==> src/rtl/vga_timing_pkg.sv <==
// Shared 640x480@60 raster timing constants and small helpers for the VGA
// sync path. Coordinates are carried as 11-bit unsigned values, so both the
// horizontal and vertical totals must stay at or below 2047.
package vga_timing_pkg;

    localparam int unsigned COORD_W    = 11;
    localparam int unsigned PRESCALE_W = 8;   // holds CLK_DIV-1 for CLK_DIV 1..255

    localparam int unsigned VGA_CLK_DIV  = 4;
    localparam int unsigned VGA_H_ACTIVE = 640;
    localparam int unsigned VGA_H_FP     = 16;
    localparam int unsigned VGA_H_SYNC   = 96;
    localparam int unsigned VGA_H_BP     = 48;
    localparam int unsigned VGA_V_ACTIVE = 480;
    localparam int unsigned VGA_V_FP     = 10;
    localparam int unsigned VGA_V_SYNC   = 2;
    localparam int unsigned VGA_V_BP     = 33;

    localparam int unsigned VGA_H_TOTAL = VGA_H_ACTIVE + VGA_H_FP + VGA_H_SYNC + VGA_H_BP;
    localparam int unsigned VGA_V_TOTAL = VGA_V_ACTIVE + VGA_V_FP + VGA_V_SYNC + VGA_V_BP;

    typedef logic [COORD_W-1:0] coord_t;

    // Half-open window test lo <= pos < hi, in coordinate width.
    function automatic logic in_span(input coord_t pos, input coord_t lo, input coord_t hi);
        return (pos >= lo) && (pos < hi);
    endfunction

endpackage

==> src/rtl/vga_pix_tick.sv <==
// Pixel-rate prescaler. Counts 0..CLK_DIV-1 on each enabled clk and emits a
// registered one-clk pix_tick on the clk in which the count wraps. While en
// is low the count is held and pix_tick is forced low, so counting resumes
// from the held phase.
//
// Ports:
//   clk      system clock
//   rst      asynchronous active-high reset
//   en       count enable
//   pix_tick one-clk pulse per pixel period
module vga_pix_tick
    import vga_timing_pkg::*;
#(
    parameter int unsigned CLK_DIV = VGA_CLK_DIV
) (
    input  logic clk,
    input  logic rst,
    input  logic en,
    output logic pix_tick
);

    localparam logic [PRESCALE_W-1:0] LAST = PRESCALE_W'(CLK_DIV - 1);

    logic [PRESCALE_W-1:0] count;

    always_ff @(posedge clk or posedge rst) begin
        if (rst) begin
            count    <= '0;
            pix_tick <= 1'b0;
        end else if (en) begin
            if (count == LAST) begin
                count    <= '0;
                pix_tick <= 1'b1;
            end else begin
                count    <= count + 1'b1;
                pix_tick <= 1'b0;
            end
        end else begin
            pix_tick <= 1'b0;
        end
    end

endmodule

==> src/rtl/vga_sync_gen.sv <==
// VGA raster timing generator. A prescaler produces the pixel tick; column
// and row counters step on each tick and are driven straight out to the
// pattern stage. Visibility and sync decode is taken from the current
// counters and registered, so video_on/hsync/vsync lag col/row by one clk,
// lining up with the pattern stage's registered RGB.
//
// Ports:
//   clk         system clock
//   rst         asynchronous active-high reset
//   en          count enable; low freezes the raster
//   pix_tick    one-clk pulse per pixel period
//   col, row    current raster position (counter registers)
//   video_on    visible flag for the position one clk earlier
//   hsync       horizontal sync, asserted level SYNC_POL
//   vsync       vertical sync, asserted level SYNC_POL
//   frame_start one-clk pulse in the first clk at (0,0) after a frame wrap
module vga_sync_gen
    import vga_timing_pkg::*;
#(
    parameter int unsigned CLK_DIV  = VGA_CLK_DIV,
    parameter int unsigned H_ACTIVE = VGA_H_ACTIVE,
    parameter int unsigned H_FP     = VGA_H_FP,
    parameter int unsigned H_SYNC   = VGA_H_SYNC,
    parameter int unsigned H_BP     = VGA_H_BP,
    parameter int unsigned V_ACTIVE = VGA_V_ACTIVE,
    parameter int unsigned V_FP     = VGA_V_FP,
    parameter int unsigned V_SYNC   = VGA_V_SYNC,
    parameter int unsigned V_BP     = VGA_V_BP,
    parameter logic        SYNC_POL = 1'b0
) (
    input  logic               clk,
    input  logic               rst,
    input  logic               en,
    output logic               pix_tick,
    output logic [COORD_W-1:0] col,
    output logic [COORD_W-1:0] row,
    output logic               video_on,
    output logic               hsync,
    output logic               vsync,
    output logic               frame_start
);

    localparam coord_t H_ACT        = coord_t'(H_ACTIVE);
    localparam coord_t H_SYNC_START = coord_t'(H_ACTIVE + H_FP);
    localparam coord_t H_SYNC_END   = coord_t'(H_ACTIVE + H_FP + H_SYNC);
    localparam coord_t H_LAST       = coord_t'(H_ACTIVE + H_FP + H_SYNC + H_BP - 1);
    localparam coord_t V_ACT        = coord_t'(V_ACTIVE);
    localparam coord_t V_SYNC_START = coord_t'(V_ACTIVE + V_FP);
    localparam coord_t V_SYNC_END   = coord_t'(V_ACTIVE + V_FP + V_SYNC);
    localparam coord_t V_LAST       = coord_t'(V_ACTIVE + V_FP + V_SYNC + V_BP - 1);

    logic col_last;
    logic row_last;
    logic video_d;
    logic hsync_d;
    logic vsync_d;

    vga_pix_tick #(
        .CLK_DIV (CLK_DIV)
    ) u_pix_tick (
        .clk      (clk),
        .rst      (rst),
        .en       (en),
        .pix_tick (pix_tick)
    );

    assign col_last = (col == H_LAST);
    assign row_last = (row == V_LAST);

    // Counters step on pix_tick alone: a tick already issued when en drops
    // is still consumed, so a pause inserts idle clks without losing a pixel.
    always_ff @(posedge clk or posedge rst) begin
        if (rst) begin
            col         <= '0;
            row         <= '0;
            frame_start <= 1'b0;
        end else begin
            frame_start <= pix_tick && col_last && row_last;
            if (pix_tick) begin
                if (col_last) begin
                    col <= '0;
                    row <= row_last ? '0 : row + 1'b1;
                end else begin
                    col <= col + 1'b1;
                end
            end
        end
    end

    always_comb begin
        video_d = (col < H_ACT) && (row < V_ACT);
        hsync_d = in_span(col, H_SYNC_START, H_SYNC_END) ? SYNC_POL : ~SYNC_POL;
        vsync_d = in_span(row, V_SYNC_START, V_SYNC_END) ? SYNC_POL : ~SYNC_POL;
    end

    // Decode registers update every clk, so they keep following a frozen raster.
    always_ff @(posedge clk or posedge rst) begin
        if (rst) begin
            video_on <= 1'b0;
            hsync    <= ~SYNC_POL;
            vsync    <= ~SYNC_POL;
        end else begin
            video_on <= video_d;
            hsync    <= hsync_d;
            vsync    <= vsync_d;
        end
    end

endmodule

==> config.mk <==
export PLATFORM = asap7
export DESIGN_NAME = vga_sync_gen
export DESIGN_NICKNAME = d
export VERILOG_FILES = /design/src/rtl/vga_timing_pkg.sv /design/src/rtl/vga_pix_tick.sv /design/src/rtl/vga_sync_gen.sv
export SDC_FILE = /design/constraint.sdc
export NUM_CORES = 1
export LEC_CHECK = 0
export ABC_CLOCK_PERIOD_IN_PS = 610
export BUFFER_PORTS_ARGS = -buffer_cell BUFx3_ASAP7_75t_R
export CAP_MARGIN = 20
export CELL_PAD_IN_SITES_DETAIL_PLACEMENT = 0
export CELL_PAD_IN_SITES_GLOBAL_PLACEMENT = 2
export CORE_MARGIN = 1
export CORE_UTILIZATION = 40
export CORNER = WC
export CTS_BUF_LIST = BUFx2_ASAP7_75t_R
export DETAILED_ROUTE_END_ITERATION = 8
export PLACE_DENSITY = 0.78
export SETUP_SLACK_MARGIN = 2.0
export SLEW_MARGIN = 20
export SYNTH_ARGS = -nofsm -noshare
export SYNTH_HDL_FRONTEND = slang
export SYNTH_HIERARCHICAL = 1
export SYNTH_MINIMUM_KEEP_SIZE = 0
export SYNTH_SLANG_ARGS = --single-unit
==> constraint.sdc <==
# times in ps, capacitances in fF
create_clock -name clk -period 610 [get_ports clk]
set_input_delay 91.5 -clock clk [delete_from_list [all_inputs] [get_ports clk]]
set_output_delay 91.5 -clock clk [all_outputs]
set_load 1 [all_outputs]
==> summary.txt, run 1 <==
Run status
  – Status: complete, no violations

STA
  – Count of final max-slew check failures: 0
  – Clk_skew: 7.06 ps
  – Final worst setup slack: 92.5 ps
  – Slew Limit Headroom: 61.2%
  – Final min period: 517 ps
  – Final hold viol count: 0
  – Fmax: 1930 MHz
  – TNS Setup: 0 ps
  – RSZ-0062 raised after global routing: no
  – Worst-Margin Slew: 124 ps
  – Fin crit share: 84.8%
  – Final setup vio count: 0

Clock tree
  – Clock root cell: BUFx2
  – Cts-stage hold buffer count: 0
  – Total CTS buffers: 5
  – Number of buffers inserted by post-CTS setup repair: 0
  – Skew-Pair Late Insertion Delay: 76 ps
  – CTS tree: done
  – Htree depth: 2
  – Clock Tree Buf Depth: 2
  – Post-CTS Resized: 0
  – Worst-path clk slew: 49 ps
  – # clock sinks: 35

Synthesis
  – Area share of fa/ha/maj cells after synthesis: 0%
  – Area contributors post-synth: DFFASRHQNx1 (51%), XNOR2x2 (9.2%), INVx1 (5.7%)
  – Post-synthesis sequential area ratio: 50.9%
  – Simple-gate area share of the yosys netlist: 22.7%
  – Distinct cells, synth: 29
  – Synthesized area: 26.1 sq um
  – Post-synthesis compound-gate area fraction: 5.09%
  – Synth async-reset ratio: 100%
  – Area leader, netlist: DFFASRHQNx1
  – Top_reg_cell synth: DFFASRHQNx1
  – Post-Syn Instances: 167
  – Largest family of logic cells by synthesized area: simple AND/OR/NAND/NOR gates
  – Yosys top cell area share: 50.9%
  – Avg Inst Size Synth: 0.156 sq um
  – YS warnings: 33
  – Xor/xnor share of the synthesized area: 13.7%
  – Seq cells post-synth: 35

Final layout
  – Non-Filler Instances: 294
  – Register area: 13.3 sq um
  – Final Util: 50.9%
  – Diodes inserted: 0
  – Most frequent cells in the layout: DFFASRHQNx1 (35), TIEHIx1 (35), INVx1 (34), BUFx3 (30), XNOR2x2 (15)
  – Area taken by multi-input logic gates: 10.8 sq um
  – Fill cells: 343
  – P&R area growth vs syn: 23.1%
  – Net count, final: 238
  – Layout cell share with drive strength beyond 1: 32.6%

Routing
  – Post-Route WL: 451 um
  – Vias: 1,707
  – DR vias/cell: 5.81
  – Length of routed wiring on M2: 164 um
  – Top layer in use: M5
  – DRT Pass-1 Iters: 4
  – M3 routed WL: 229 um
  – Post-DRT Antenna Nets: 0
  – Routed WL per cell: 1.53 um
  – M4 routed WL: 46 um
  – DRC: 0
  – Starting DRC count in detailed routing: 37

Global route
  – Vias in the first global route: 1,604
  – Grt ovf: 0
  – Largest net degree at the start of global routing: 19
  – First-pass GRT wire length: 752 um
  – Total GRT Usage: 5.85%

Setup path
  – WP buf/inv: 2
  – Startpoint types: flop
  – Crit Path Class: flop to flop
  – Critical path cell sequence: INVx1, INVx2, OR5x1, OR5x1, OR5x1, XNOR2x1
  – CP arrival: 565 ps
  – Critical Path RT: 657 ps
  – Worst path top cell family by delay: simple AND/OR/NAND/NOR gates
  – CP endpoint kind: flop
  – Crit path largest cell delay: 126 ps
  – Critical path fanouts, max: 10
  – Slowest cell on the critical path: OR5x1
  – Most used cell, CP: OR5x1

Pwr
  – Power Density: 3250 nW/um^2
  – Lkg Pwr: 366 nW
  – VDD IR-drop max: 1.11 mV
  – Final Power: 0.000104 W

Die
  – Die X: 10.1 um
  – Area of the die: 101 sq um
  – Die height: 10.1 um
  – Starting Density: 41.4%
  – IO Pins: 30
  – Rows: 29
  – Core Region: 63.0 sq um

Min path
  – Worst Hold Class: primary input to asynchronous set/reset pin

Placement
  – Placed cells: 286
  – GP Congestion: 0.529
  – Pre-CTS setup slack: 104 ps
  – Hpwl dp: 351 um
  – Port buffer count: 29

Flow run
  – MaxCap Viol Count: 0
-- through the flow --
stage,hold WS (ps),instance area [sq um]
2_1_floorplan,87.0,27.5
3_3_place_gp,91.8,31.5
3_5_place_dp,94.4,31.5
4_1_cts,29.1,32.1
5_1_grt,25.6,32.1
6_report,30.3,32.1
-- routing by layer --
| metal | vias to the layer above | GRT usage (%) |
|---|---|---|
| M7 | - | 0 |
| M6 | 0 | 0 |
| M5 | 0 | 1.73 |
| M4 | 14 | 3.00 |
| M3 | 94 | 11.7 |
| M2 | 951 | 12.2 |
| M1 | 648 | - |
-- power by group --
part / internal, W / total, W / switching (W)
clock: 0.00000848 / 0.0000253 / 0.0000168
sequential: 0.0000467 / 0.0000561 / 0.00000935
combinational: 0.0000136 / 0.0000230 / 0.00000907
total: 0.0000688 / 0.000104 / 0.0000352
-- worst reg2reg max path: stages, from the launching register on --
cell and delay [ps]:
DFFASRHQNx1 94, INVx1 39, INVx2 22, OR5x1 89
OR5x1 127, OR5x1 96, XNOR2x1 22
-- cells by family after synthesis --
family | after synthesis
other | 2
DFF | 35
xor gates and xnor gates | 22
AOI/OAI and AO/OA | 11
buffers and inverters | 38
and+or+nand+nor | 59
-- sequential cells by signal, summed over array words and instances, names as in the netlist --
register	count
frame_start	1
vsync	1
u_pix_tick/pix_tick	1
hsync	1
col	11
video_on	1
u_pix_tick/count	8
row	11
-- area by class of cell --
class / instances / area share, %
well taps: 58 / 5.27
multi-input cells: 92 / 33.7
tie cells: 35 / 4.77
clock buffers: 6 / 1.36
inverters: 36 / 5.00
repair buffers: 30 / 8.18
flip-flops and latches: 35 / 41.3
clock inverters: 2 / 0.363
-- synth_stat cells, types with 2 or more instances --
library cell   n
AND3x1         7
BUFx6f         2
INVx1         34
XNOR2x2       15
TIEHIx1        2
AO21x1         2
AND4x1         3
OR2x4          2
NAND2x1        2
OR4x1          7
XOR2x2         4
AND2x2         5
DFFASRHQNx1   35
AND5x1         3
INVx2          2
OR5x1          6
XNOR2x1        3
OR4x2          4
NOR2x1         4
OAI21x1        7
OR3x1         10
-- worst paths after layout --
| kind | start | to | slack, ps | depth (start not counted) |
|---|---|---|---|---|
| worst max-delay path | u_pix_tick/pix_tick | row[10] | 93 | 6 |
| worst min-delay path | rst | u_pix_tick/pix_tick | 30 | 2 |
| worst max register to register | u_pix_tick/pix_tick | row[10] | 93 | 6 |
| worst min register to register | row[0] | row[0] | 92 | 1 |
| max in group asynchronous | rst | hsync | 429 | 3 |
| min in group clk | en | u_pix_tick/count[2] | 53 | 3 |
No activity file was read; power rests on OpenSTA's default activity.
==> run 2, diff against run 1 <==
- ABC_CLOCK_PERIOD_IN_PS: 610 -> 481
- clock period: 610 -> 481 ps (I/O delays scaled with it)
==> summary.txt, run 2 (same netlist as run 1, synthesis figures left out) <==
Final layout
  – Fill cells: 344
  – Register area: 13.3 sq um
  – Layout cell share with drive strength beyond 1: 34.3%
  – Top Registers: col x11, row x11, u_pix_tick/count x8
  – Most frequent cells in the layout: DFFASRHQNx1 (35), TIEHIx1 (35), INVx1 (34), BUFx3 (29)
  – P&R area growth vs syn: 24.8%
  – Diodes inserted: 0
  – Net count, final: 246
  – Non-Filler Instances: 300
  – Area taken by multi-input logic gates: 10.8 sq um

Clock tree
  – Cts-stage hold buffer count: 0
  – Clock root cell: BUFx2
  – Total CTS buffers: 5
  – Post-CTS Resized: 0
  – CTS tree: done
  – # clock sinks: 35
  – Htree depth: 2
  – Number of buffers inserted by post-CTS setup repair: 0
  – Skew-Pair Late Insertion Delay: 74 ps
  – Clock Tree Buf Depth: 2
  – Worst-path clk slew: 45 ps

STA
  – Clk_skew: 6.52 ps
  – Slew Limit Headroom: 29.6%
  – TNS Setup: 0 ps
  – Final hold viol count: 0
  – WHS: 14.9 ps
  – Fmax: 2210 MHz
  – Final min period: 452 ps
  – Count of final max-slew check failures: 0
  – Final setup vio count: 0
  – RSZ-0062 raised after global routing: no
  – Fin crit share: 93.9%
  – Worst-Margin Slew: 225 ps

Routing
  – DRC: 0
  – M4 routed WL: 32 um
  – Post-DRT Antenna Nets: 0
  – DR vias/cell: 5.87
  – Length of routed wiring on M2: 199 um
  – Post-Route WL: 468 um
  – Starting DRC count in detailed routing: 23
  – Vias: 1,761
  – Routed WL per cell: 1.56 um
  – DRT Pass-1 Iters: 4
  – M3 routed WL: 222 um

Pwr
  – Power Density: 4020 nW/um^2
  – Lkg Pwr: 376 nW
  – VDD IR-drop max: 1.46 mV

Run status
  – Status: complete, no violations

Setup path
  – Critical Path RT: 529 ps
  – Critical path fanouts, max: 6
  – CP arrival: 500 ps
  – Crit Path Class: flop to flop
  – CP endpoint kind: flop
  – Startpoint types: flop

Flow run
  – MaxCap Viol Count: 0

Die
  – Rows: 29
  – Die height: 10.1 um
  – Area of the die: 101 sq um
  – Die X: 10.1 um
  – Core Region: 63.0 sq um
  – Starting Density: 41.4%
  – IO Pins: 30

Placement
  – GP Congestion: 0.530
  – Placed cells: 294
  – Hpwl dp: 379 um
  – Port buffer count: 29

Min path
  – Worst Hold Class: primary input to asynchronous set/reset pin

Global route
  – Grt ovf: 0
  – First-pass GRT wire length: 791 um
  – Total GRT Usage: 6.19%
  – Largest net degree at the start of global routing: 17
  – Vias in the first global route: 1,703
[run 2: critical path: stages, from the launching register on]
cell         delay (ps)
DFFASRHQNx1          94
INVx1                27
INVx2                17
OR5x1                65
OR5x1                99
BUFx2                53
OR2x4                55
INVx1                15
[run 2: report_power, final]
part	switching, W	internal [W]	total, W
Clock	0.0000198	0.00000991	0.0000297
Sequential	0.0000114	0.0000593	0.0000708
Combinational	0.0000124	0.0000178	0.0000305
[run 2: layout make-up]
class                      instances  share of cell area (%)
sequential                        35                    40.8
multi-input combinational         92                    33.2
timing repair buffer              38                    9.81
tap                               58                    5.20
inverter                          36                    4.93
tie                               35                    4.70
clock buffer                       6                    1.34
[run 2: final timing paths]
kind                                     start             endpoint  slack [ps]  cells after the start
max                        u_pix_tick/pix_tick          frame_start          29                      7
min                                        rst  u_pix_tick/count[1]          15                      2
max reg2reg                u_pix_tick/pix_tick          frame_start          29                      7
min reg2reg                             row[0]               row[0]          92                      1
max in group asynchronous                  rst               row[2]         295                      3
min in group clk                            en  u_pix_tick/count[2]          35                      3
[run 2: routing by layer]
layer  part of all wire, %  GRT usage [%]
M7                       0              0
M6                       0              0
M2                      43           14.4
M4                     6.8           2.55
M3                      47           11.5
M5                     3.0           1.94
[run 2: stage by stage]
stage / power [W] / utilization, % / cell area, sq um / setup WS (ps)
2_1_floorplan: 0.0000961 / - / 27.5 / 4.28
6_report: 0.000131 / 51.7 / 32.5 / 29.2
4_1_cts: 0.000132 / 51.7 / 32.5 / 26.9
3_3_place_gp: 0.000101 / 51.0 / 32.1 / 38.9
5_1_grt: 0.000136 / 51.7 / 32.5 / 13.4
3_5_place_dp: 0.000103 / 51.0 / 32.1 / 34.4
==> run 3, diff against run 2 <==
- CELL_PAD_IN_SITES_DETAIL_PLACEMENT: 0 -> default
- CELL_PAD_IN_SITES_GLOBAL_PLACEMENT: 2 -> default
- CORE_UTILIZATION: 40 -> 45
- PLACE_DENSITY: 0.78 -> 0.63
==> summary.txt, run 3 (same netlist as run 1, synthesis figures left out) <==
Run status
  – Status: complete, no violations

Pwr
  – Logic gate share of total power: 23.4%
  – Switching pwr: 0.0000448 W
  – VDD IR-drop max: 1.05 mV
  – Lkg Pwr: 376 nW
  – Final Power: 0.000132 W
  – Sequential share of power: 53.8%
  – Clock network fraction of design power: 22.9%
  – Switch share: 34.1%
  – Power Density: 4050 nW/um^2
  – Int Pwr: 0.0000863 W

Global route
  – First-pass GRT wire length: 783 um
  – Total GRT Usage: 6.85%
  – GR Util M2: 14.4%
  – M4 Use GR: 2.78%
  – Most used routing layer: M2
  – GRT M3 Usage: 14.4%
  – Largest net degree at the start of global routing: 12
  – Vias in the first global route: 1,693
  – Grt ovf: 0

STA
  – RSZ-0062 raised after global routing: no
  – Slew Limit Headroom: 57.7%
  – Worst-Margin Slew: 135 ps
  – Count of final max-slew check failures: 0
  – Final min period: 450 ps
  – Clk_skew: 8.07 ps
  – Fin crit share: 93.5%
  – Fmax: 2220 MHz
  – WHS: 11.7 ps
  – Final setup vio count: 0
  – TNS Setup: 0 ps
  – Final hold viol count: 0

Setup path
  – Reg-to-Reg Start: u_pix_tick/pix_tick
  – Flop2flop setup slack: 31 ps
  – Critical Path Sink: frame_start
  – CP arrival: 499 ps
  – Critical Path RT: 530 ps
  – R2R depth: 7
  – CP endpoint kind: flop
  – Crit path from: u_pix_tick/pix_tick
  – FF-to-FF End: frame_start
  – Critical path fanouts, max: 6
  – Crit Path Class: flop to flop
  – Startpoint types: flop

Clock tree
  – Skew-Pair Late Insertion Delay: 76 ps
  – Post-CTS Resized: 0
  – Clock root cell: BUFx2
  – Cts-stage hold buffer count: 0
  – Worst-path clk slew: 48 ps
  – Total CTS buffers: 5
  – # clock sinks: 35
  – Clock Tree Buf Depth: 2
  – CTS tree: done
  – Htree depth: 2
  – Number of buffers inserted by post-CTS setup repair: 0

Placement
  – Port buffer count: 29
  – GP Congestion: 0.534
  – Hpwl dp: 384 um

Die
  – Core Region: 55.1 sq um
  – Starting Density: 47.3%
  – IO Pins: 30
  – Rows: 27
  – Area of the die: 92.4 sq um
  – Die X: 9.61 um
  – Die height: 9.61 um

Routing
  – Post-Route WL: 476 um
  – DR vias/cell: 5.81
  – Vias: 1,725
  – DRC: 0
  – DRT Pass-1 Iters: 4
  – Starting DRC count in detailed routing: 25
  – Post-DRT Antenna Nets: 0
  – Routed WL per cell: 1.60 um

Final layout
  – Area taken by multi-input logic gates: 10.8 sq um
  – P&R area growth vs syn: 24.6%
  – Final Util: 58.9%
  – Layout cell share with drive strength beyond 1: 34.6%
  – Fill cells: 299
  – Net count, final: 246
  – Diodes inserted: 0
  – Top Registers: col x11, row x11, u_pix_tick/count x8
  – Most frequent cells in the layout: DFFASRHQNx1 (35), TIEHIx1 (35), INVx1 (34), BUFx3 (29), XNOR2x2 (15)
  – Register area: 13.3 sq um

Min path
  – Worst Hold Class: primary input to asynchronous set/reset pin

Flow run
  – MaxCap Viol Count: 0
## run 3: changes by cell type in the layout (fill, tap and decap cells not counted), sizes merged
| cell | change |
|---|---|
| BUF | -1 |
| INV | +2 |
## run 3: worst min path at each step
stage               startpoint                   to  slack [ps]  depth (start not counted)
floorplan                  rst  u_pix_tick/count[0]          74                          1
global placement        row[0]               row[0]          91                          1
detailed placement      row[0]               row[0]          92                          1
CTS                        rst  u_pix_tick/count[5]          12                          2
global route               rst  u_pix_tick/pix_tick           9                          2
finish                     rst  u_pix_tick/count[5]          12                          2
## run 3: metal layers
metal | wire length [um] | vias up
M7 | 0 | -
M2 | 170 | 961
M1 | - | 664
M4 | 42 | 18
M5 | 13 | 0
M3 | 251 | 82
M6 | 0 | 0
## run 3: power groups by stage
stage          sequential (W)  combinational [W]  clock [W]
3_5_place_dp        0.0000720          0.0000307          0
6_report            0.0000707          0.0000307  0.0000301
2_1_floorplan       0.0000706          0.0000256          0
3_3_place_gp        0.0000716          0.0000296          0
5_1_grt             0.0000714          0.0000321  0.0000328
4_1_cts             0.0000707          0.0000308  0.0000306
## run 3: worst max-delay path, cell delays in order, from the launching register on
cell and delay (ps):
DFFASRHQNx1 94, INVx1 28, INVx2 18, OR5x1 65
OR5x1 94, BUFx2 53, OR2x4 56, INVx1 15
## run 3: final cells by class
type	instances	share of cell area, %
multi-input cells	92	33.3
clock inverters	2	0.359
repair buffers	38	9.83
inverters	36	4.94
well taps	54	4.85
flip-flops and latches	35	40.9
clock buffers	5	1.12
tie cells	35	4.71
## run 3: metrics by stage
stage          worst slack (ps)  cells  instance area [sq um]
6_report                   31.1    297                   32.5
3_3_place_gp               45.9    290                   32.0
2_1_floorplan              4.28    200                   27.5
3_5_place_dp               37.1    290                   32.0
4_1_cts                    29.1    297                   32.5
5_1_grt                    11.5    297                   32.5
